File: src/rtl/pwm_multi_ch.sv
// N-channel PWM with shared prescaler/period counter and shadowed period/duty.
// Optional centre-aligned counting is enabled by defining PWM_CENTER_ALIGN_EN.
module pwm_multi_ch #(
    parameter int NUM_CH     = 4,
    parameter int CNT_W      = 12,
    parameter int DEF_PERIOD = 4095,
    parameter int ADDR_W     = 5
) (
    input  logic              clk_clk,
    input  logic              reset_reset_n,
    input  logic              wr_en,
    input  logic              rd_en,
    input  logic [ADDR_W-1:0] addr,
    input  logic [31:0]       wr_data,
    output logic [31:0]       rd_data,
    output logic [NUM_CH-1:0] pwm_out,
    output logic              period_tick
);

    localparam logic [CNT_W-1:0] DEF_P = CNT_W'(DEF_PERIOD);

    logic              en_q;
    logic [NUM_CH-1:0] pol_q;
    logic [CNT_W-1:0]  per_sh_q, per_act_q, pre_q;
    logic [CNT_W-1:0]  duty_sh_q  [NUM_CH];
    logic [CNT_W-1:0]  duty_act_q [NUM_CH];
    logic              pend_q, pend_d;
    logic [CNT_W-1:0]  pre_cnt_q, pre_cnt_d;
    logic [CNT_W-1:0]  cnt_q, cnt_d;
    logic [NUM_CH-1:0] pwm_q, pwm_d;
    logic              tick_q;
    logic [31:0]       rd_q, rd_d;

    logic              wr_ctrl, wr_per, wr_pre;
    logic [NUM_CH-1:0] wr_duty;
    logic              shadow_wr, pre_tick, boundary;
    logic [NUM_CH-1:0] raw;
    logic              unused_wr;

    assign unused_wr = ^wr_data;

    assign wr_ctrl = wr_en && (addr == ADDR_W'(0));
    assign wr_per  = wr_en && (addr == ADDR_W'(1));
    assign wr_pre  = wr_en && (addr == ADDR_W'(2));

    always_comb begin
        for (int i = 0; i < NUM_CH; i++)
            wr_duty[i] = wr_en && (addr == ADDR_W'(i + 4));
    end

    assign shadow_wr = wr_per || (|wr_duty);
    assign pre_tick  = en_q && (pre_cnt_q >= pre_q);
    assign pre_cnt_d = !en_q ? '0 :
                       pre_tick ? '0 : pre_cnt_q + CNT_W'(1);

`ifdef PWM_CENTER_ALIGN_EN
    logic ca_q;
    logic dir_q, dir_d;

    // Valley (end of down phase) is the only load point in centre mode.
    always_comb begin
        if (ca_q)
            boundary = pre_tick && (dir_q ? (cnt_q <= CNT_W'(1))
                       : (per_act_q <= CNT_W'(1) && cnt_q >= per_act_q));
        else
            boundary = pre_tick && (cnt_q >= per_act_q);
        cnt_d = cnt_q;
        dir_d = dir_q;
        if (!en_q) begin
            cnt_d = '0;
            dir_d = 1'b0;
        end else if (pre_tick) begin
            if (boundary) begin
                cnt_d = '0;
                dir_d = 1'b0;
            end else if (ca_q && !dir_q && cnt_q >= per_act_q) begin
                cnt_d = per_act_q - CNT_W'(1);
                dir_d = 1'b1;
            end else if (ca_q && dir_q) begin
                cnt_d = cnt_q - CNT_W'(1);
            end else begin
                cnt_d = cnt_q + CNT_W'(1);
            end
        end
    end

    always_ff @(posedge clk_clk or negedge reset_reset_n) begin
        if (!reset_reset_n) begin
            ca_q  <= 1'b0;
            dir_q <= 1'b0;
        end else begin
            if (wr_ctrl) ca_q <= wr_data[1];
            dir_q <= dir_d;
        end
    end
`else
    always_comb begin
        boundary = pre_tick && (cnt_q >= per_act_q);
        cnt_d    = cnt_q;
        if (!en_q)         cnt_d = '0;
        else if (pre_tick) cnt_d = boundary ? '0 : cnt_q + CNT_W'(1);
    end
`endif

    always_comb begin
        for (int i = 0; i < NUM_CH; i++)
            raw[i] = cnt_q < duty_act_q[i];
    end

    assign pwm_d  = en_q ? (raw ^ pol_q) : pol_q;
    assign pend_d = en_q && (shadow_wr || (pend_q && !boundary));

    always_comb begin
        rd_d = '0;
        if (addr == ADDR_W'(0)) begin
            rd_d[0]          = en_q;
            rd_d[NUM_CH+7:8] = pol_q;
`ifdef PWM_CENTER_ALIGN_EN
            rd_d[1]          = ca_q;
`endif
        end
        if (addr == ADDR_W'(1)) rd_d[CNT_W-1:0] = per_sh_q;
        if (addr == ADDR_W'(2)) rd_d[CNT_W-1:0] = pre_q;
        if (addr == ADDR_W'(3)) begin
            rd_d[0] = en_q;
            rd_d[1] = pend_q;
`ifdef PWM_CENTER_ALIGN_EN
            rd_d[2] = dir_q;
`endif
        end
        for (int i = 0; i < NUM_CH; i++)
            if (addr == ADDR_W'(i + 4)) rd_d[CNT_W-1:0] = duty_sh_q[i];
    end

    always_ff @(posedge clk_clk or negedge reset_reset_n) begin
        if (!reset_reset_n) begin
            en_q      <= 1'b0;
            pol_q     <= '0;
            per_sh_q  <= DEF_P;
            per_act_q <= DEF_P;
            pre_q     <= '0;
            pend_q    <= 1'b0;
            pre_cnt_q <= '0;
            cnt_q     <= '0;
            pwm_q     <= '0;
            tick_q    <= 1'b0;
            rd_q      <= '0;
            for (int i = 0; i < NUM_CH; i++) begin
                duty_sh_q[i]  <= '0;
                duty_act_q[i] <= '0;
            end
        end else begin
            if (wr_ctrl) begin
                en_q  <= wr_data[0];
                pol_q <= wr_data[NUM_CH+7:8];
            end
            if (wr_pre) pre_q <= wr_data[CNT_W-1:0];
            if (wr_per) per_sh_q <= wr_data[CNT_W-1:0];
            for (int i = 0; i < NUM_CH; i++)
                if (wr_duty[i]) duty_sh_q[i] <= wr_data[CNT_W-1:0];
            // Actives take the pre-write shadow, so a same-cycle write waits.
            if (!en_q || boundary) begin
                per_act_q <= per_sh_q;
                for (int i = 0; i < NUM_CH; i++)
                    duty_act_q[i] <= duty_sh_q[i];
            end
            pend_q    <= pend_d;
            pre_cnt_q <= pre_cnt_d;
            cnt_q     <= cnt_d;
            pwm_q     <= pwm_d;
            tick_q    <= boundary;
            if (rd_en) rd_q <= rd_d;
        end
    end

    assign rd_data     = rd_q;
    assign pwm_out     = pwm_q;
    assign period_tick = tick_q;

endmodule
File: config.mk
export PLATFORM = asap7
export DESIGN_NAME = pwm_multi_ch
export DESIGN_NICKNAME = d
export VERILOG_FILES = /design/src/rtl/pwm_multi_ch.sv
export SDC_FILE = /design/constraint.sdc
export NUM_CORES = 1
export LEC_CHECK = 0
export BUFFER_PORTS_ARGS = -buffer_cell BUFx2_ASAP7_75t_R
export CAP_MARGIN = 40
export CORE_MARGIN = 2
export CORE_UTILIZATION = 40
export CORNER = WC
export CTS_CLUSTER_DIAMETER = 5
export CTS_CLUSTER_SIZE = 30
export DETAILED_ROUTE_END_ITERATION = 6
export GPL_ROUTABILITY_DRIVEN = 0
export PLACE_DENSITY_LB_ADDON = 0.12
export SYNTH_ARGS = -nofsm -noshare
export SYNTH_HDL_FRONTEND = slang
export SYNTH_SLANG_ARGS = --single-unit
File: constraint.sdc
# times in ps, capacitances in fF
create_clock -name clk_clk -period 830 [get_ports clk_clk]
set_clock_uncertainty 5 [all_clocks]
set_input_delay 249 -clock clk_clk [delete_from_list [all_inputs] [get_ports clk_clk]]
set_output_delay 249 -clock clk_clk [all_outputs]
set_load 0.5 [all_outputs]
==> results of run 1 <==
## through the flow
step	std cells	instance area (µm²)
4_1_cts	1386	169
2_1_floorplan	1238	162
6_report	1386	169
3_3_place_gp	1355	164
5_1_grt	1386	169
3_5_place_dp	1355	164
## worst reg2reg max path, stage by stage, from the launching register on
cell and delay [ps]:
DFFASRHQNx1 151, XNOR2x1 56, OA211x2 65, OA211x2 59, OA211x2 59, OR3x1 64
BUFx6f 62, BUFx5 113, AO211x2 50, OA21x2 26
## worst min-delay path by stage
stage	cells past startpoint	end	from
6_report	1	rd_data[0]	rd_data[0]
5_1_grt	1	rd_data[0]	rd_data[0]
4_1_cts	1	rd_data[0]	rd_data[0]
3_5_place_dp	1	rd_data[0]	rd_data[0]
3_3_place_gp	1	rd_data[0]	rd_data[0]
2_1_floorplan	1	rd_data[0]	rd_data[0]
## cells by family after synthesis
family | count (synthesis)
simple gates | 216
other cells | 2
buf+inv | 269
xor+xnor | 23
flops | 179
fa+ha+maj | 21
compound gates | 331
## routing by layer
layer / global-route usage, % / routed length (µm)
M2: 20.0 / 1620
M3: 15.8 / 1820
M4: 1.92 / 274
M5: 1.70 / 69
M6: 0 / 0
M7: 0 / 0
## cells in the mapped netlist, drive strengths merged, types with 7 or more instances
cell type  number
DFFASRHQN     179
AOI22           7
XOR2            7
OR4            16
OR3            17
AND2           16
OA21           86
AO22           13
INV           176
MAJ            21
NOR2           46
OA211          22
AND4            8
OA222           8
BUF            93
OAI22          18
XNOR2          16
NAND2          53
AND3           50
OA22           13
AOI21          12
AO211          60
AO21           77
## where the power goes
| part | switching (W) | internal [W] |
|---|---|---|
| clock | 0.0000744 | 0.0000893 |
| combinational | 0.0000938 | 0.000103 |
| sequential | 0.0000431 | 0.000241 |
## state kept, by name (all words and copies together) (netlist names)
register and count:
pre_cnt_q 12, duty_act_q 48, rd_data 12, per_sh_q 12, cnt_q 12, period_tick 1
pend_q 1, en_q 1, per_act_q 12, pre_q 12, pwm_out 4, pol_q 4
duty_sh_q 48
## area by class of cell
class | count | area, µm² | area share [%]
clock inverters | 6 | 0.525 | 0.310
clock buffers | 25 | 4.52 | 2.67
repair buffers | 68 | 5.53 | 3.26
multi-input cells | 591 | 70.5 | 41.6
tie cells | 199 | 8.70 | 5.14
well taps | 142 | 4.14 | 2.44
flip-flops and latches | 179 | 67.9 | 40.0
inverters | 176 | 7.71 | 4.55
==> results.json, run 1 <==
{
  "status": "completed",
  "ys_ff_latch": 179,
  "cts_resized": 0,
  "ff2ff_setup_slack_ps": 108,
  "grt_use_total_pct": 8.08,
  "crit_slowest_cell": "DFFASRHQNx1",
  "synth_top_area_share_pct": 44.2,
  "synth_ff_type": "DFFASRHQNx1",
  "clk_path_buf_depth": 2,
  "critPathLaunch": "cnt_q[10]",
  "drt_first_pass_iters": 4,
  "drive_gt1_share_pct": 28.4,
  "synthAdderAreaFrac_pct": 1.80,
  "yosys_warnings": 1,
  "initial_core_util_pct": 41.0,
  "die_w_um": 23.6,
  "portBuffers": 37,
  "grt_pass1_vias": 8891,
  "path_common_cell": "OA211x2",
  "hold_buffers": 0,
  "fin_crit_sh_pct": 86.9,
  "die_h_um": 23.6,
  "drt_wl_total_um": 3790,
  "yosys-top-cells-area": "DFFASRHQNx1 44%, AO211x2 9.1%, OA21x2 5.7%",
  "ant_nets": 0,
  "final_util_pct": 45.4,
  "min_path_type": "register to register",
  "r2r-start": "cnt_q[10]",
  "holdWs_ps": 77.8,
  "cp.arrival_ps": 831,
  "n_antenna_cell": 0,
  "grt_pass1_wl_um": 5530,
  "slew_viol_final": 0,
  "clock_latency_ps": 129,
  "cts_setup_buffers": 0,
  "wl_per_cell_um": 2.73,
  "synthArstFlopShare_pct": 100,
  "finalSetupViolCount": 0,
  "period_needed_ps": 722,
  "row_count": 71,
  "end_kind": "register",
  "cap_violations": 0,
  "worstReg2RegEnd": "per_act_q[4]",
  "drtIter0Drc": 259,
  "worstSetupPathType": "register to register",
  "area_delta_synth_final_pct": 10.5,
  "timing.fmax_mhz": 1390,
  "synth_cell_type_count": 41,
  "num-fill-cells": 1944,
  "synth_area_um2": 153,
  "rr_worst_depth": 9,
  "max_slew_margin_pct": 23.7,
  "num_vias": 10283,
  "ctsRootBufferMaster": "BUFx4",
  "synth_comb_area_leader": "compound AO/OA/AOI/OAI gates",
  "cp.depth": 9,
  "total_power_w": 0.000646,
  "powerDensity_nw_per_um2": 3810,
  "cts_buffers": 17,
  "drc": 0,
  "clk_pin_slew_ps": 26,
  "overflow": 0,
  "cts_tree": "done",
  "grt_max_degree": 63,
  "synth_simple_gate_area_share_pct": 12.7,
  "p_leak_nw": 1550,
  "start_kind": "register",
  "rsz0062_at_grt": "no",
  "dp_slack_ps": 130,
  "worstMarginPinSlew_ps": 244,
  "crit_chain": "XNOR2x1 > OA211x2 > OA211x2 > OA211x2 > OR3x1 > BUFx6f > BUFx5 > AO211x2 > OA21x2",
  "io_pins": 78,
  "cp.required_ps": 940,
  "synth_top_cell_by_area": "DFFASRHQNx1",
  "fin_ws_ps": 108,
  "avgViaCountPerCell": 7.42,
  "cp_top_family": "compound AO/OA/AOI/OAI gates",
  "critical_path_buf_inv_count": 2,
  "peakVddDrop_mv": 1.42,
  "fp.dieArea_um2": 556,
  "max_stage_delay_ps": 151,
  "crit_path_max_fanout": 42,
  "synthXorXnorAreaFrac_pct": 2.44,
  "ys_seq_area_share_pct": 44.2,
  "syn_inst": 1041,
  "dpl.hpwl_um": 2730,
  "final_cell_mix": "179 x DFFASRHQNx1, 179 x TIEHIx1, 175 x INVx1",
  "synth_compound_area_share_pct": 29.0,
  "synth.avg_cell_area_um2": 0.147,
  "core_area_um2": 374,
  "cts.sinks": 179,
  "hold_viol": 0,
  "tns_ps": 0,
  "ctsHtreeMaxLevel": 4,
  "crit_path_end": "per_act_q[4]",
  "layout.nets": 1273
}
Note: power is estimated with default switching activity, not from simulation.
==> run 2: changes to the inputs <==
--- a/config.mk
+++ b/config.mk
@@ -7,8 +7,7 @@
 export LEC_CHECK = 0
 export BUFFER_PORTS_ARGS = -buffer_cell BUFx2_ASAP7_75t_R
 export CAP_MARGIN = 40
-export CORE_MARGIN = 2
-export CORE_UTILIZATION = 40
+export CORE_UTILIZATION = 57
 export CORNER = WC
 export CTS_CLUSTER_DIAMETER = 5
 export CTS_CLUSTER_SIZE = 30
==> run 2 against run 1 <==
Effect of this change:
- clock-buffer cell count fell by 7
- total power rose by 0.38%
- die area fell by 39%
- register-to-register slack improved by 28 ps
- maximum frequency rose by 4.0%
- routed wire length fell by 12%
- sequential share of layout area barely moved
- global-route usage rose by 3.7 points
- cell count fell by 2.5%
- final area fell by 0.12%
- sequential cell count did not move
- hold slack improved by 0.60 ps
- critical path type unchanged
==> results.json, run 2 (synthesis gave the netlist of run 1 again) <==
{
  "drive_gt1_share_pct": 27.7,
  "r2r-start": "cnt_q[10]",
  "die_h_um": 18.4,
  "tns_ps": 0,
  "drtIter0Drc": 236,
  "dpl.hpwl_um": 2360,
  "ff2ff_setup_slack_ps": 136,
  "cts_buffers": 17,
  "comb_power_share_pct": 30.5,
  "p_leak_nw": 1530,
  "dpl.cell_count": 1321,
  "hold_buffers": 0,
  "seq_power_share_pct": 43.6,
  "end_kind": "register",
  "p_sw_w": 0.000223,
  "grt_max_degree": 77,
  "dpl_cell_area_um2": 163,
  "portBuffers": 37,
  "period_needed_ps": 694,
  "layout.cells.non_filler": 1352,
  "worstSetupPathType": "register to register",
  "cap_violations": 0,
  "grt_pass1_wl_um": 5030,
  "ctsHtreeMaxLevel": 4,
  "timing.fmax_mhz": 1440,
  "cp.required_ps": 912,
  "min_path_type": "register to register",
  "worstMarginPinSlew_ps": 225,
  "status": "completed",
  "num_vias": 10389,
  "grt_pass1_vias": 8833,
  "ctsRootBufferMaster": "BUFx4",
  "layout.nets": 1261,
  "die_w_um": 18.4,
  "multi_input_area_um2": 70.5,
  "crit_chain": "XNOR2x1 > OA211x2 > OA211x2 > OA211x2 > OR3x1 > BUFx5 > AND2x2 > AOI211x1",
  "drt_wl_total_um": 3310,
  "max_stage_delay_ps": 151,
  "holdPathEnd": "rd_data[0]",
  "final_area_um2": 169,
  "rr_worst_depth": 8,
  "crit_slowest_cell": "DFFASRHQNx1",
  "io_pins": 78,
  "cts.sinks": 179,
  "clk_path_buf_depth": 2,
  "hold_viol": 0,
  "p_int_w": 0.000424,
  "row_count": 60,
  "cts_tree": "done",
  "top_regs": "duty_act_q (48), duty_sh_q (48)",
  "n_antenna_cell": 0,
  "crit_path_max_fanout": 64,
  "clock_latency_ps": 131,
  "max_slew_margin_pct": 29.7,
  "final_cell_mix": "179 x DFFASRHQNx1, 179 x TIEHIx1, 175 x INVx1",
  "start_kind": "register",
  "area_delta_synth_final_pct": 10.4,
  "total_power_w": 0.000649,
  "path_common_cell": "OA211x2",
  "initial_core_util_pct": 57.9,
  "worstReg2RegEnd": "cnt_q[11]",
  "hp-start": "rd_data[0]",
  "ant_nets": 0,
  "drc": 0,
  "core_area_um2": 265,
  "peakVddDrop_mv": 2.17,
  "clk_pin_slew_ps": 31,
  "avgViaCountPerCell": 7.68,
  "worstHoldPathCells": 1,
  "p_clk_share_pct": 25.9,
  "sw_frac_of_total_pct": 34.4,
  "grt_use_total_pct": 11.7,
  "register_area_um2": 67.9,
  "cts_setup_buffers": 0,
  "cts_resized": 0,
  "fp.dieArea_um2": 339,
  "num-fill-cells": 1440,
  "rsz0062_at_grt": "no",
  "wl_per_cell_um": 2.45,
  "overflow": 0,
  "powerDensity_nw_per_um2": 3830,
  "slew_viol_final": 0,
  "drt_first_pass_iters": 4,
  "fin_crit_sh_pct": 83.6,
  "cp.arrival_ps": 776,
  "finalSetupViolCount": 0
}
[run 2: changes by cell type in the layout (fill, tap and decap cells not counted), sizes merged]
cell | before | now
INV | 182 | 183
BUF | 93 | 74
CKINVDC | 0 | 6
[run 2: final cells by class]
class                      instances  share of cell area, %
multi-input combinational        591                   41.6
sequential                       179                   40.1
tie                              199                   5.14
inverter                         176                   4.56
timing repair buffer              56                   2.74
clock buffer                      18                   2.09
tap                              120                   2.07
clock inverter                    13                   1.67
[run 2: how the worst max path moves through the flow]
stage               startpoint            to  cells after the start
finish               cnt_q[10]     cnt_q[11]                      8
global placement       addr[1]    rd_data[9]                      7
detailed placement     addr[1]    rd_data[9]                      7
global route         cnt_q[10]     cnt_q[11]                      8
floorplan              addr[3]  duty_sh_q[0]                      8
CTS                  cnt_q[10]      cnt_q[1]                      8
[run 2: metal layers]
| layer | wire length [µm] | up-vias | GRT usage (%) |
|---|---|---|---|
| M1 | - | 3674 | - |
| M2 | 1230 | 5941 | 29.6 |
| M3 | 1650 | 726 | 23.4 |
| M4 | 390 | 48 | 2.83 |
| M5 | 49 | 0 | 1.95 |
| M6 | 0 | 0 | 0 |
| M7 | 0 | - | 0 |
[run 2: critical path: cells and delay by family (launching register included)]
| kind | cells | cell delay, ps |
|---|---|---|
| DFF | 1 | 151 |
| and+or+nand+nor | 2 | 124 |
| xor gates and xnor gates | 1 | 53 |
| AOI/OAI and AO/OA | 4 | 203 |
| buffers and inverters | 1 | 97 |
[run 2: power by group through the flow]
stage	combinational (W)	clock [W]	sequential [W]
finish	0.000198	0.000168	0.000283
global route	0.000208	0.000174	0.000286
CTS	0.000197	0.000168	0.000283
detailed placement	0.000196	0	0.000287
global placement	0.000194	0	0.000286
floorplan	0.000173	0	0.000277
[run 2: stage by stage]
step                setup slack [ps]  hold WS (ps)  utilization, %
global route                     123          81.3            63.9
floorplan                        214          74.2               -
detailed placement               140          78.1            61.5
CTS                              138          78.2            63.9
global placement                 141          76.7            61.5
finish                           136          78.4            63.9
